`config.mk`:
```
export PLATFORM = ihp-sg13g2
export DESIGN_NAME = load_store_unit
export DESIGN_NICKNAME = d
export VERILOG_FILES = /design/src/rtl/load_store_unit_pkg.sv /design/src/rtl/load_store_unit_load_extender.sv /design/src/rtl/load_store_unit.sv
export SDC_FILE = /design/constraint.sdc
export NUM_CORES = 1
export LEC_CHECK = 0
export BUFFER_PORTS_ARGS = -buffer_cell sg13g2_buf_2
export CORE_ASPECT_RATIO = 0.9
export CORE_MARGIN = 20
export CORE_UTILIZATION = 30
export CTS_CLUSTER_DIAMETER = 120
export DETAILED_ROUTE_END_ITERATION = 7
export GPL_TIMING_DRIVEN = 0
export PLACE_DENSITY = 0.58
export SLEW_MARGIN = 20
export SYNTH_ARGS = -nofsm -noshare
export SYNTH_HDL_FRONTEND = slang
export SYNTH_SLANG_ARGS = --single-unit
export TNS_END_PERCENT = 50
```
`constraint.sdc`:
```
create_clock -name clk -period 1 [get_ports clk]
set_input_delay 0 -clock clk [delete_from_list [all_inputs] [get_ports clk]]
set_output_delay 0 -clock clk [all_outputs]
set_load 0.005 [all_outputs]
```
`src/rtl/load_store_unit_pkg.sv`:
```
// Shared access-size codes, RISC-V load/store width codes and decode helpers
// for the load/store unit.
package load_store_unit_pkg;

  localparam logic [1:0] BYTE     = 2'b00;
  localparam logic [1:0] HALFWORD = 2'b01;
  localparam logic [1:0] WORD     = 2'b10;

  localparam logic [2:0] F3_B  = 3'b000;
  localparam logic [2:0] F3_H  = 3'b001;
  localparam logic [2:0] F3_W  = 3'b010;
  localparam logic [2:0] F3_BU = 3'b100;
  localparam logic [2:0] F3_HU = 3'b101;

  function automatic logic f3_legal(input logic [2:0] f3);
    return (f3 == F3_B) || (f3 == F3_H) || (f3 == F3_W) ||
           (f3 == F3_BU) || (f3 == F3_HU);
  endfunction

  function automatic logic [1:0] f3_mode(input logic [2:0] f3);
    case (f3[1:0])
      2'b01:   return HALFWORD;
      2'b10:   return WORD;
      default: return BYTE;
    endcase
  endfunction

endpackage

```
`src/rtl/load_store_unit_load_extender.sv`:
```
// Combinational sign/zero extension of raw load data, keyed by funct3.
module load_extender
  import load_store_unit_pkg::*;
(
  input  logic [2:0]  funct3,
  input  logic [31:0] data,
  output logic [31:0] result
);

  always_comb begin
    result = data;
    case (funct3)
      F3_B:    result = {{24{data[7]}}, data[7:0]};
      F3_H:    result = {{16{data[15]}}, data[15:0]};
      F3_BU:   result = {24'b0, data[7:0]};
      F3_HU:   result = {16'b0, data[15:0]};
      default: result = data;
    endcase
  end

endmodule

```
`src/rtl/load_store_unit.sv`:
```
// Load/store unit: one request at a time through IDLE -> ACCESS -> RESP, with
// misaligned halfword/word accesses optionally split into byte accesses.
module load_store_unit
  import load_store_unit_pkg::*;
#(
  parameter int DMEM_DATA_WIDTH  = 32,
  parameter int DMEM_ADDR_WIDTH  = 12,
  parameter bit SPLIT_MISALIGNED = 1'b1
) (
  input  logic                       clk,
  input  logic                       rst,
  input  logic                       req_valid,
  output logic                       req_ready,
  input  logic                       req_we,
  input  logic [2:0]                 req_funct3,
  input  logic [DMEM_ADDR_WIDTH-1:0] req_addr,
  input  logic [DMEM_DATA_WIDTH-1:0] req_wdata,
  output logic                       rsp_valid,
  output logic [DMEM_DATA_WIDTH-1:0] rsp_rdata,
  output logic                       rsp_err,
  output logic                       mem_wr_en,
  output logic [1:0]                 mem_rw_mode,
  output logic [DMEM_ADDR_WIDTH-1:0] mem_addr,
  output logic [DMEM_DATA_WIDTH-1:0] mem_w_data,
  input  logic [DMEM_DATA_WIDTH-1:0] mem_r_data
);

  typedef enum logic [1:0] {
    IDLE   = 2'd0,
    ACCESS = 2'd1,
    RESP   = 2'd2
  } state_t;

  state_t state, state_next;

  logic                       we_q;
  logic [2:0]                 f3_q;
  logic [DMEM_ADDR_WIDTH-1:0] addr_q;
  logic [DMEM_DATA_WIDTH-1:0] wdata_q;
  logic                       split_q;
  logic                       err_q;
  logic [1:0]                 cnt;
  logic [DMEM_DATA_WIDTH-1:0] asm_q;
  logic [DMEM_DATA_WIDTH-1:0] rdata_hold;
  logic                       err_hold;

  logic                       misaligned;
  logic                       req_bad;
  logic [1:0]                 last_cnt;
  logic                       access_done;
  logic [DMEM_DATA_WIDTH-1:0] load_word;
  logic [DMEM_DATA_WIDTH-1:0] ext_data;
  logic [DMEM_DATA_WIDTH-1:0] rsp_cur;

  assign misaligned = ((req_funct3[1:0] == 2'b01) && req_addr[0]) ||
                      ((req_funct3[1:0] == 2'b10) && (req_addr[1:0] != 2'b00));
  assign req_bad    = !f3_legal(req_funct3) || (req_we && req_funct3[2]) ||
                      (misaligned && !SPLIT_MISALIGNED);

  assign last_cnt    = (f3_q[1:0] == 2'b10) ? 2'd3 : 2'd1;
  assign access_done = !split_q || (cnt == last_cnt);

  // Split loads merge the current byte into the assembly register.
  always_comb begin
    load_word = mem_r_data;
    if (split_q) begin
      load_word = asm_q;
      load_word[{cnt, 3'b000} +: 8] = mem_r_data[7:0];
    end
  end

  load_extender u_ext (
    .funct3 (f3_q),
    .data   (asm_q),
    .result (ext_data)
  );

  assign rsp_cur   = (we_q || err_q) ? '0 : ext_data;
  assign req_ready = (state == IDLE);
  assign rsp_valid = (state == RESP);
  assign rsp_rdata = (state == RESP) ? rsp_cur : rdata_hold;
  assign rsp_err   = (state == RESP) ? err_q : err_hold;

  always_ff @(posedge clk or negedge rst) begin
    if (!rst) begin
      state <= IDLE;
    end else begin
      state <= state_next;
    end
  end

  always_comb begin
    state_next = state;
    case (state)
      IDLE:    if (req_valid) state_next = req_bad ? RESP : ACCESS;
      ACCESS:  if (access_done) state_next = RESP;
      RESP:    state_next = IDLE;
      default: state_next = IDLE;
    endcase
  end

  always_ff @(posedge clk or negedge rst) begin
    if (!rst) begin
      we_q       <= 1'b0;
      f3_q       <= 3'b000;
      addr_q     <= '0;
      wdata_q    <= '0;
      split_q    <= 1'b0;
      err_q      <= 1'b0;
      cnt        <= 2'd0;
      asm_q      <= '0;
      rdata_hold <= '0;
      err_hold   <= 1'b0;
    end else begin
      case (state)
        IDLE: begin
          if (req_valid) begin
            we_q    <= req_we;
            f3_q    <= req_funct3;
            addr_q  <= req_addr;
            wdata_q <= req_wdata;
            split_q <= misaligned;
            err_q   <= req_bad;
            cnt     <= 2'd0;
            asm_q   <= '0;
          end
        end
        ACCESS: begin
          asm_q <= load_word;
          if (!access_done) cnt <= cnt + 2'd1;
        end
        RESP: begin
          rdata_hold <= rsp_cur;
          err_hold   <= err_q;
          cnt        <= 2'd0;
        end
        default: cnt <= 2'd0;
      endcase
    end
  end

  // Only a validated request ever reaches ACCESS, so we_q alone gates writes.
  always_comb begin
    mem_wr_en   = 1'b0;
    mem_rw_mode = BYTE;
    mem_addr    = addr_q;
    mem_w_data  = '0;
    if (state == ACCESS) begin
      mem_wr_en = we_q;
      if (split_q) begin
        mem_addr   = addr_q + DMEM_ADDR_WIDTH'(cnt);
        mem_w_data = DMEM_DATA_WIDTH'(wdata_q[{cnt, 3'b000} +: 8]);
      end else begin
        mem_rw_mode = f3_mode(f3_q);
        mem_w_data  = wdata_q;
      end
    end
  end

endmodule

```
==> flow_summary.ini, run 1 <==
[run_status]
outcome = finished, violations left
violations = max-fanout violations, negative setup slack

[yosys]
yosysSeqAreaShare_pct = 54.9
syn_area_mm2 = 0.0106
synth_ff_type = dfrbpq_1
syn_nets = 636
syn_inst = 553
synth_warnings = 1
ys_seq_elements = 119
synth_cell_type_count = 35
syn_avg_cell_area_um2 = 19.2

[pwr]
irDropWorstVdd_mv = 20.1
powerDensity_mw_per_mm2 = 1240
total_power_uw = 21400
p_leak_uw = 1.26

[grt]
antenna_found_initial = 0
grt_use_metal3_pct = 14.0
grt_start_max_net_pins = 17
gr-total-overflow = 0
grt_first_pass_wirelength_um = 47700
grt_use_total_pct = 8.24
grt_pass1_vias = 6109
metal4_usage_pct = 0.0252
use_metal2_pct = 19.5
busiest_layer = Metal2

[routing]
drtIter0Drc = 301
post_drt_via_cell_ratio = 5.68
postRouteAntennaNets = 0
wire_per_inst_um = 33.4
drt-total-wl_um = 32500
first_pass_iters = 4
dr_total_vias = 5542
drc = 0

[clock_network]
cts_buffers = 49
clk_pin_slew_ns = 0.03
insertion_delay_ns = 0.37
cts.sinks = 119
cts_root_buf = buf_8
cts-htree-levels = 5
cts_tree = built
clock_path_buffers = 3

[final_layout]
nNetsFinal = 1050
final_common_cell = buf_2
drive_above_1_share_pct = 36.8
diodes = 0
syn_to_final_growth_pct = 62.3
final_cell_mix = buf_2, dfrbpq_1, dlygate4sd3_1
fin_util_pct = 50.1
fin_area_mm2 = 0.0172

[die]
nWellTaps = 0
die_width_um = 238
core_mm2 = 0.0344
ios = 165
num_rows = 46
start_util_pct = 30.9
die_h_um = 218
die_area_mm2 = 0.0521

[critical_path]
crit_path_start_kind = register
crit_chain = buf_8, buf_1, buf_8, buf_8, nand2b_2, nor2_2, buf_8, buf_16, buf_16, buf_16, and2_1, buf_2
cp_max_fo = 8
crit_buf_inv = 9
arrival_ns = 1.54
critPathMaxStageDelay_ns = 0.19
path_class = register to primary output
cp_common_cell = buf_8
cp-end-kind = primary output
crit_path_top_delay_cell = dfrbpq_2
crit_family = buffers and inverters
cp.required_ns = 1.00

[timing]
setup_viol = 198
fin_ws_ns = -0.544
maxSlewViolCount = 0
fin_crit_ns = 1.54
fanout_violations = 1
skew_ns = 0.0118
post-route-period-util_pct = 154
hold_viol = 0
worstMarginPinSlew_ns = 0.271
maxSlewHeadroom_pct = 89.2
fmax_ghz = 0.647
grt_setup_unrepaired = true
fin_tns_setup_ns = -60.27

[place]
gp_congestion = 0.589
dp.final_hpwl_um = 22900
portBuffers = 164
placed_cell_area_mm2 = 0.0125

[flow_run]
max-cap-violations = 0

[min_path]
min_path_type = input pin to async pin
report_power, final:
group / switching (uW) / total [uW] / internal (uW)
Clock: 1950 / 6730 / 4770
Sequential: 618 / 9130 / 8510
Combinational: 2320 / 5550 / 3230
through the flow:
step | setup WS (ns) | hold slack [ns] | cells
finish | -0.544 | 0.0296 | 975
global route | -0.614 | 0.0526 | 975
CTS | -0.535 | 0.0618 | 962
detailed placement | -0.663 | 0.174 | 767
global placement | -0.842 | 0.171 | 717
floorplan | -0.00158 | 0.0956 | 553
synth_stat cells (all sizes together), types with 2 or more instances:
cell	count	area, um2
dfrbpq	119	5830
o21ai	67	608
mux2	56	1020
inv	47	256
a22oi	42	456
buf	40	635
nand2	40	298
a21oi	30	310
and2	30	272
nor2	12	98.0
xor2	12	174
a21o	11	140
nand3	11	99.8
nor4	9	98.0
nor3	6	76.2
nor2b	5	52.6
nand2b	4	47.2
xnor2	3	43.5
nand4	2	21.8
or2	2	18.1
flip-flops by register name, indices dropped and copies added, names as in the netlist:
name and count:
f3_q 3, rdata_hold 32, we_q 1, addr_q 12, split_q 1, cnt 2, err_q 1, asm_q 32
err_hold 1, state 2, wdata_q 32
routing by layer:
metal	vias up	routed length (um)
Metal2	2577	16500
Metal4	3	559
Metal3	109	15400
Metal5	-	25
Metal1	2853	-
cells by family (layout without fill, tap and decap cells):
kind of cell	Yosys count	after routing	synth area share (%)
multiplexers	56	56	9.57
AO/OA/AOI/OAI	151	151	14.4
flip-flops	119	119	54.9
AND/OR/NAND/NOR	125	125	10.7
XOR/XNOR	15	15	2.05
buffers and inverters	87	509	8.39
final cells by class:
cell class | instances | area [um2]
sequential | 119 | 5840
timing repair buffer | 368 | 4780
buffer | 35 | 724
clock inverter | 9 | 49.0
multi-input combinational | 347 | 4070
fill | 1873 | 17200
inverter | 47 | 256
clock buffer | 50 | 1510
timing repair:
| item | CTS | global route |
|---|---|---|
| resized for setup | 138 | 60 |
| hold buffers | 81 | 0 |
| endpoints found under the setup margin | 191 | 208 |
| setup buffers | 71 | 31 |
| endpoints found under the hold margin | 84 | 0 |
| pin swaps | 36 | 45 |
final timing paths:
path / from / end / slack [ns] / depth (start not counted)
min: rst / state[0] / 0.03 / 2
min in group clk: req_addr[2] / addr_q[2] / 0.17 / 4
max reg2reg: state[1] / rdata_hold[31] / -0.49 / 14
max in group asynchronous: rst / rdata_hold[6] / 0.14 / 5
min reg2reg: rdata_hold[18] / rdata_hold[18] / 0.29 / 2
max: state[1] / mem_w_data[19] / -0.54 / 12
Power figures use the tool's default switching activity.
==> run 2, diff against run 1 <==
--- a/config.mk
+++ b/config.mk
@@ -8,11 +8,12 @@
 export BUFFER_PORTS_ARGS = -buffer_cell sg13g2_buf_2
 export CORE_ASPECT_RATIO = 0.9
 export CORE_MARGIN = 20
-export CORE_UTILIZATION = 30
+export CORE_UTILIZATION = 25
+export CTS_BUF_LIST = sg13g2_buf_8
 export CTS_CLUSTER_DIAMETER = 120
 export DETAILED_ROUTE_END_ITERATION = 7
 export GPL_TIMING_DRIVEN = 0
-export PLACE_DENSITY = 0.58
+export PLACE_DENSITY = 0.51
 export SLEW_MARGIN = 20
 export SYNTH_ARGS = -nofsm -noshare
 export SYNTH_HDL_FRONTEND = slang
==> run 2 against run 1 <==
  * The run still ends with max-fanout violations, negative setup slack unresolved
  * Sequential share of layout area grew 0.33 points
  * Clock skew shrank 0.0048 ns
  * Register-to-register slack gained 0.12 ns
  * Clock power shrank 21%
  * Routed wire length is essentially flat
  * Hold slack gained 0.22 ns
  * Setup slack gained 0.11 ns
  * Clock-buffer cell count shrank 1
  * Core utilization shrank 9.3 points
  * First-iteration DRC count shrank 28%
  * Non-clock buffer count grew 14
==> flow_summary.ini, run 2 (synthesis gave the netlist of run 1 again) <==
[routing]
wire_per_inst_um = 32.9
drt-total-wl_um = 32500
dr_total_vias = 5546
first_pass_iters = 5
drc = 0
drtIter0Drc = 216
post_drt_via_cell_ratio = 5.61
postRouteAntennaNets = 0

[timing]
maxSlewViolCount = 0
grt_setup_unrepaired = true
hold_ws_ns = 0.250
fin_tns_setup_ns = -35.41
fanout_violations = 1
post-route-period-util_pct = 143
skew_ns = 0.00696
fmax_ghz = 0.698
hold_viol = 0
fin_ws_ns = -0.432
fin_crit_ns = 1.43
maxSlewHeadroom_pct = 86.5
setup_viol = 184
worstMarginPinSlew_ns = 0.338

[grt]
grt_first_pass_wirelength_um = 46600
grt_pass1_vias = 5996
gr-total-overflow = 0
grt_start_max_net_pins = 17
grt_use_total_pct = 7.01
antenna_found_initial = 0

[die]
num_rows = 51
die_area_mm2 = 0.0606
die_h_um = 236
nWellTaps = 0
start_util_pct = 25.4
ios = 165
core_mm2 = 0.0418
die_width_um = 257

[flow_run]
max-cap-violations = 0

[final_layout]
fin_util_pct = 40.8
syn_to_final_growth_pct = 60.8
final_cell_mix = buf_2, dfrbpq_1, buf_8
diodes = 0
fin_cells = 989
nNetsFinal = 1064
top_regs = asm_q x32, rdata_hold x32, wdata_q x32
final_common_cell = buf_2
drive_above_1_share_pct = 35.8

[clock_network]
cts_root_buf = buf_8
clock_path_buffers = 3
cts-htree-levels = 5
clk_pin_slew_ns = 0.03
cts_buffers = 49
cts_tree = built
cts.sinks = 119
insertion_delay_ns = 0.30

[critical_path]
crit_path_start_kind = register
path_class = register to primary output
rrSetupSlack_ns = -0.37
cp-end-kind = primary output
arrival_ns = 1.43
cp.required_ns = 1.00
cp_max_fo = 8
r2r_end = rdata_hold[9]
worstReg2RegStart = state[0]
reg2regPathDepth = 13

[place]
dp.cells = 769
dp_worst_setup_slack_ns = -0.737
gp_congestion = 0.561
portBuffers = 164
dp.final_hpwl_um = 23600

[run_status]
violations = max-fanout violations, negative setup slack
outcome = finished, violations left

[min_path]
min_from = req_wdata[26]
min_path_type = input pin to register
worstHoldEndpoint = wdata_q[26]
hold_depth = 3

[pwr]
irDropWorstVdd_mv = 13.7
powerDensity_mw_per_mm2 = 1180
p_leak_uw = 1.71
==> run 2: changes by cell type in the layout (fill, tap and decap cells not counted), sizes merged <==
cell / change
buf: +13
inv: +1
==> run 2: worst max path at each step <==
| stage | startpoint | slack [ns] | to | cells after the start |
|---|---|---|---|---|
| 2_1_floorplan | state[0] | -0.002 | f3_q[1] | 6 |
| 3_3_place_gp | rst | -0.87 | rdata_hold[19] | 1 |
| 3_5_place_dp | state[1] | -0.74 | addr_q[8] | 8 |
| 4_1_cts | state[0] | -0.45 | rsp_rdata[16] | 9 |
| 5_1_grt | state[0] | -0.54 | rsp_rdata[16] | 9 |
| 6_report | state[0] | -0.43 | mem_addr[1] | 9 |
==> run 2: metal layers <==
layer | routed length, um | track usage, % | vias up
Metal5 | 0 | 0 | -
Metal4 | 208 | 0.0145 | 0
Metal3 | 15500 | 12.1 | 52
Metal2 | 16800 | 16.3 | 2606
Metal1 | - | - | 2888
==> run 2: metrics by stage <==
stage,total power [uW],area (um2)
3_3_place_gp,12900,12100
3_5_place_dp,13100,12500
2_1_floorplan,11300,10600
5_1_grt,21100,17100
4_1_cts,19800,16500
6_report,20200,17100
==> run 2: cell type report <==
class                           instances  area (um2)
Inverter                               47         256
Sequential cell                       119        5840
Clock buffer                           49        1160
Clock inverter                         10        54.4
Multi-Input combinational cell        347        4050
Timing Repair Buffer                  382        4960
Fill cell                            2521       24800
Buffer                                 35         758
==> run 2: timing repair <==
action / 4_1_cts / 5_1_grt
hold endpoints to repair: 82 / 0
pin swaps: 46 / 46
hold buffers: 81 / 0
resized for setup: 142 / 55
endpoints found under the setup margin: 188 / 188
setup buffers: 57 / 38
==> run 2: where the power goes <==
part	total [uW]	switching, uW	internal, uW
Combinational	5730	2350	3380
Sequential	9130	609	8520
Clock	5340	1730	3610
==> run 2: critical path: stages (launching register included) <==
cell      delay, ns
dfrbpq_2       0.19
buf_1          0.11
nand3b_1       0.10
buf_4          0.11
buf_4          0.11
buf_4          0.09
buf_4          0.11
nor2_1         0.09
xor2_1         0.12
buf_2          0.10
==> run 3, diff against run 2 <==
--- a/config.mk
+++ b/config.mk
@@ -14,6 +14,7 @@
 export DETAILED_ROUTE_END_ITERATION = 7
 export GPL_TIMING_DRIVEN = 0
 export PLACE_DENSITY = 0.51
+export RECOVER_POWER = 100
 export SLEW_MARGIN = 20
 export SYNTH_ARGS = -nofsm -noshare
 export SYNTH_HDL_FRONTEND = slang
==> run 3 against run 2 <==
  * The run still ends with max-fanout violations, negative setup slack unresolved
  * Total power is essentially flat
  * Combinational power is essentially flat
  * Register-to-register slack is essentially flat
  * Setup slack lost 0.0027 ns
  * Global-route usage is the same
  * Critical path depth is the same
  * Sequential cell count is the same
  * Routed wire length is essentially flat
  * Clock power is essentially flat
  * Sequential share of layout area is essentially flat
  * Hold slack is essentially flat
  * Cell count is the same
  * Largest cell class unchanged
  * Largest power group unchanged
==> flow_summary.ini, run 3 (synthesis gave the netlist of run 1 again) <==
[run_status]
outcome = finished, violations left
violations = max-fanout violations, negative setup slack

[clock_network]
clock_path_buffers = 3
cts.sinks = 119
cts_buffers = 49
cts_root_buf = buf_8
cts_tree = built
clk_pin_slew_ns = 0.03
insertion_delay_ns = 0.30
cts-htree-levels = 5

[timing]
post-route-period-util_pct = 144
hold_ws_ns = 0.250
hold_viol = 0
fin_tns_setup_ns = -36.80
setup_viol = 185
maxSlewHeadroom_pct = 86.5
fin_ws_ns = -0.435
fanout_violations = 1
grt_setup_unrepaired = true
worstMarginPinSlew_ns = 0.340
fmax_ghz = 0.697
skew_ns = 0.00653
fin_crit_ns = 1.44
maxSlewViolCount = 0

[die]
num_rows = 51
die_width_um = 257
die_h_um = 236
die_area_mm2 = 0.0606
start_util_pct = 25.4
nWellTaps = 0
ios = 165
core_mm2 = 0.0418

[grt]
grt_first_pass_wirelength_um = 46600
grt_start_max_net_pins = 17
grt_pass1_vias = 5996
grt_use_total_pct = 7.01
gr-total-overflow = 0
antenna_found_initial = 0

[critical_path]
cp_max_fo = 8
crit_start = state[0]
cp.required_ns = 1.00
crit_path_start_kind = register
critPathMaxStageDelay_ns = 0.19
path_class = register to primary output
crit_path_top_delay_cell = dfrbpq_2
cp_common_cell = buf_4
cp-end-kind = primary output
arrival_ns = 1.44
worstReg2RegStart = state[0]
crit_chain = buf_1, nand3b_1, buf_4, buf_4, buf_4, buf_4, nor2_1, xor2_1, buf_2

[pwr]
irDropWorstVdd_mv = 13.7
total_power_uw = 20200
p_leak_uw = 1.71
powerDensity_mw_per_mm2 = 1180

[routing]
postRouteAntennaNets = 0
drt-total-wl_um = 32500
wl_metal4_um = 275
post_drt_via_cell_ratio = 5.62
dr_total_vias = 5557
wire_per_inst_um = 32.9
drc = 0
first_pass_iters = 4
drtIter0Drc = 214
wl_metal3_um = 15500
wl_metal2_um = 16800

[final_layout]
fin_cells = 989
final_cell_mix = buf_2, dfrbpq_1, buf_8
multi_input_area_mm2 = 0.00404
syn_to_final_growth_pct = 60.7
num-fill-cells = 2526
regArea_mm2 = 0.00584
top_regs = asm_q x32, rdata_hold x32, wdata_q x32
final_common_cell = buf_2
nNetsFinal = 1064
drive_above_1_share_pct = 35.3
diodes = 0

[place]
portBuffers = 164
dp.final_hpwl_um = 23600
dp.cells = 769
gp_congestion = 0.561

[flow_run]
max-cap-violations = 0

[min_path]
min_path_type = input pin to register
min_from = req_wdata[26]
run 3: through the flow:
step | area, um2 | worst slack, ns | util, %
2_1_floorplan | 10600 | -0.00158 | -
3_3_place_gp | 12100 | -0.869 | 28.9
3_5_place_dp | 12500 | -0.737 | 29.8
4_1_cts | 16500 | -0.451 | 39.5
5_1_grt | 17100 | -0.541 | 40.8
6_report | 17100 | -0.435 | 40.8
run 3: area by class of cell:
cell class	count	area share (%)
buffer	35	4.43
clock buffer	49	6.77
clock inverter	10	0.319
inverter	47	1.50
multi-input combinational	347	23.7
sequential	119	34.2
timing repair buffer	382	29.1
run 3: worst max-delay path: cells and delay by family, from the launching register on:
family	cells	cell delay [ns]
XOR/XNOR	1	0.12
buffers and inverters	6	0.63
flip-flops	1	0.19
AND/OR/NAND/NOR	2	0.19
run 3: metal layers:
| layer | track usage (%) | share of wire (%) | vias up |
|---|---|---|---|
| Metal1 | - | - | 2889 |
| Metal2 | 16.3 | 52 | 2603 |
| Metal3 | 12.1 | 48 | 65 |
| Metal4 | 0.0145 | 0.85 | 0 |
| Metal5 | 0 | 0 | - |
run 3: path summary, 6_finish.rpt:
check                                       to  slack [ns]  cells after the start
min in group asynchronous       rdata_hold[17]        0.27                      3
worst max register to register   rdata_hold[9]       -0.37                     13
worst min register to register        asm_q[3]        0.29                      2
worst min-delay path               wdata_q[26]        0.25                      3
worst max-delay path               mem_addr[1]       -0.44                      9
max in group asynchronous            asm_q[22]        0.12                      5
run 3: repair_timing:
action,4_1_cts,5_1_grt
endpoints found under the hold margin,82,0
setup buffers,57,38
gates resized for setup,142,55
setup endpoints to repair,188,188
pin swaps,46,46
hold buffers,81,0
run 3: power by group:
group	internal, uW	switching, uW
combinational	3370	2350
sequential	8520	607
clock	3610	1730
total	15500	4680
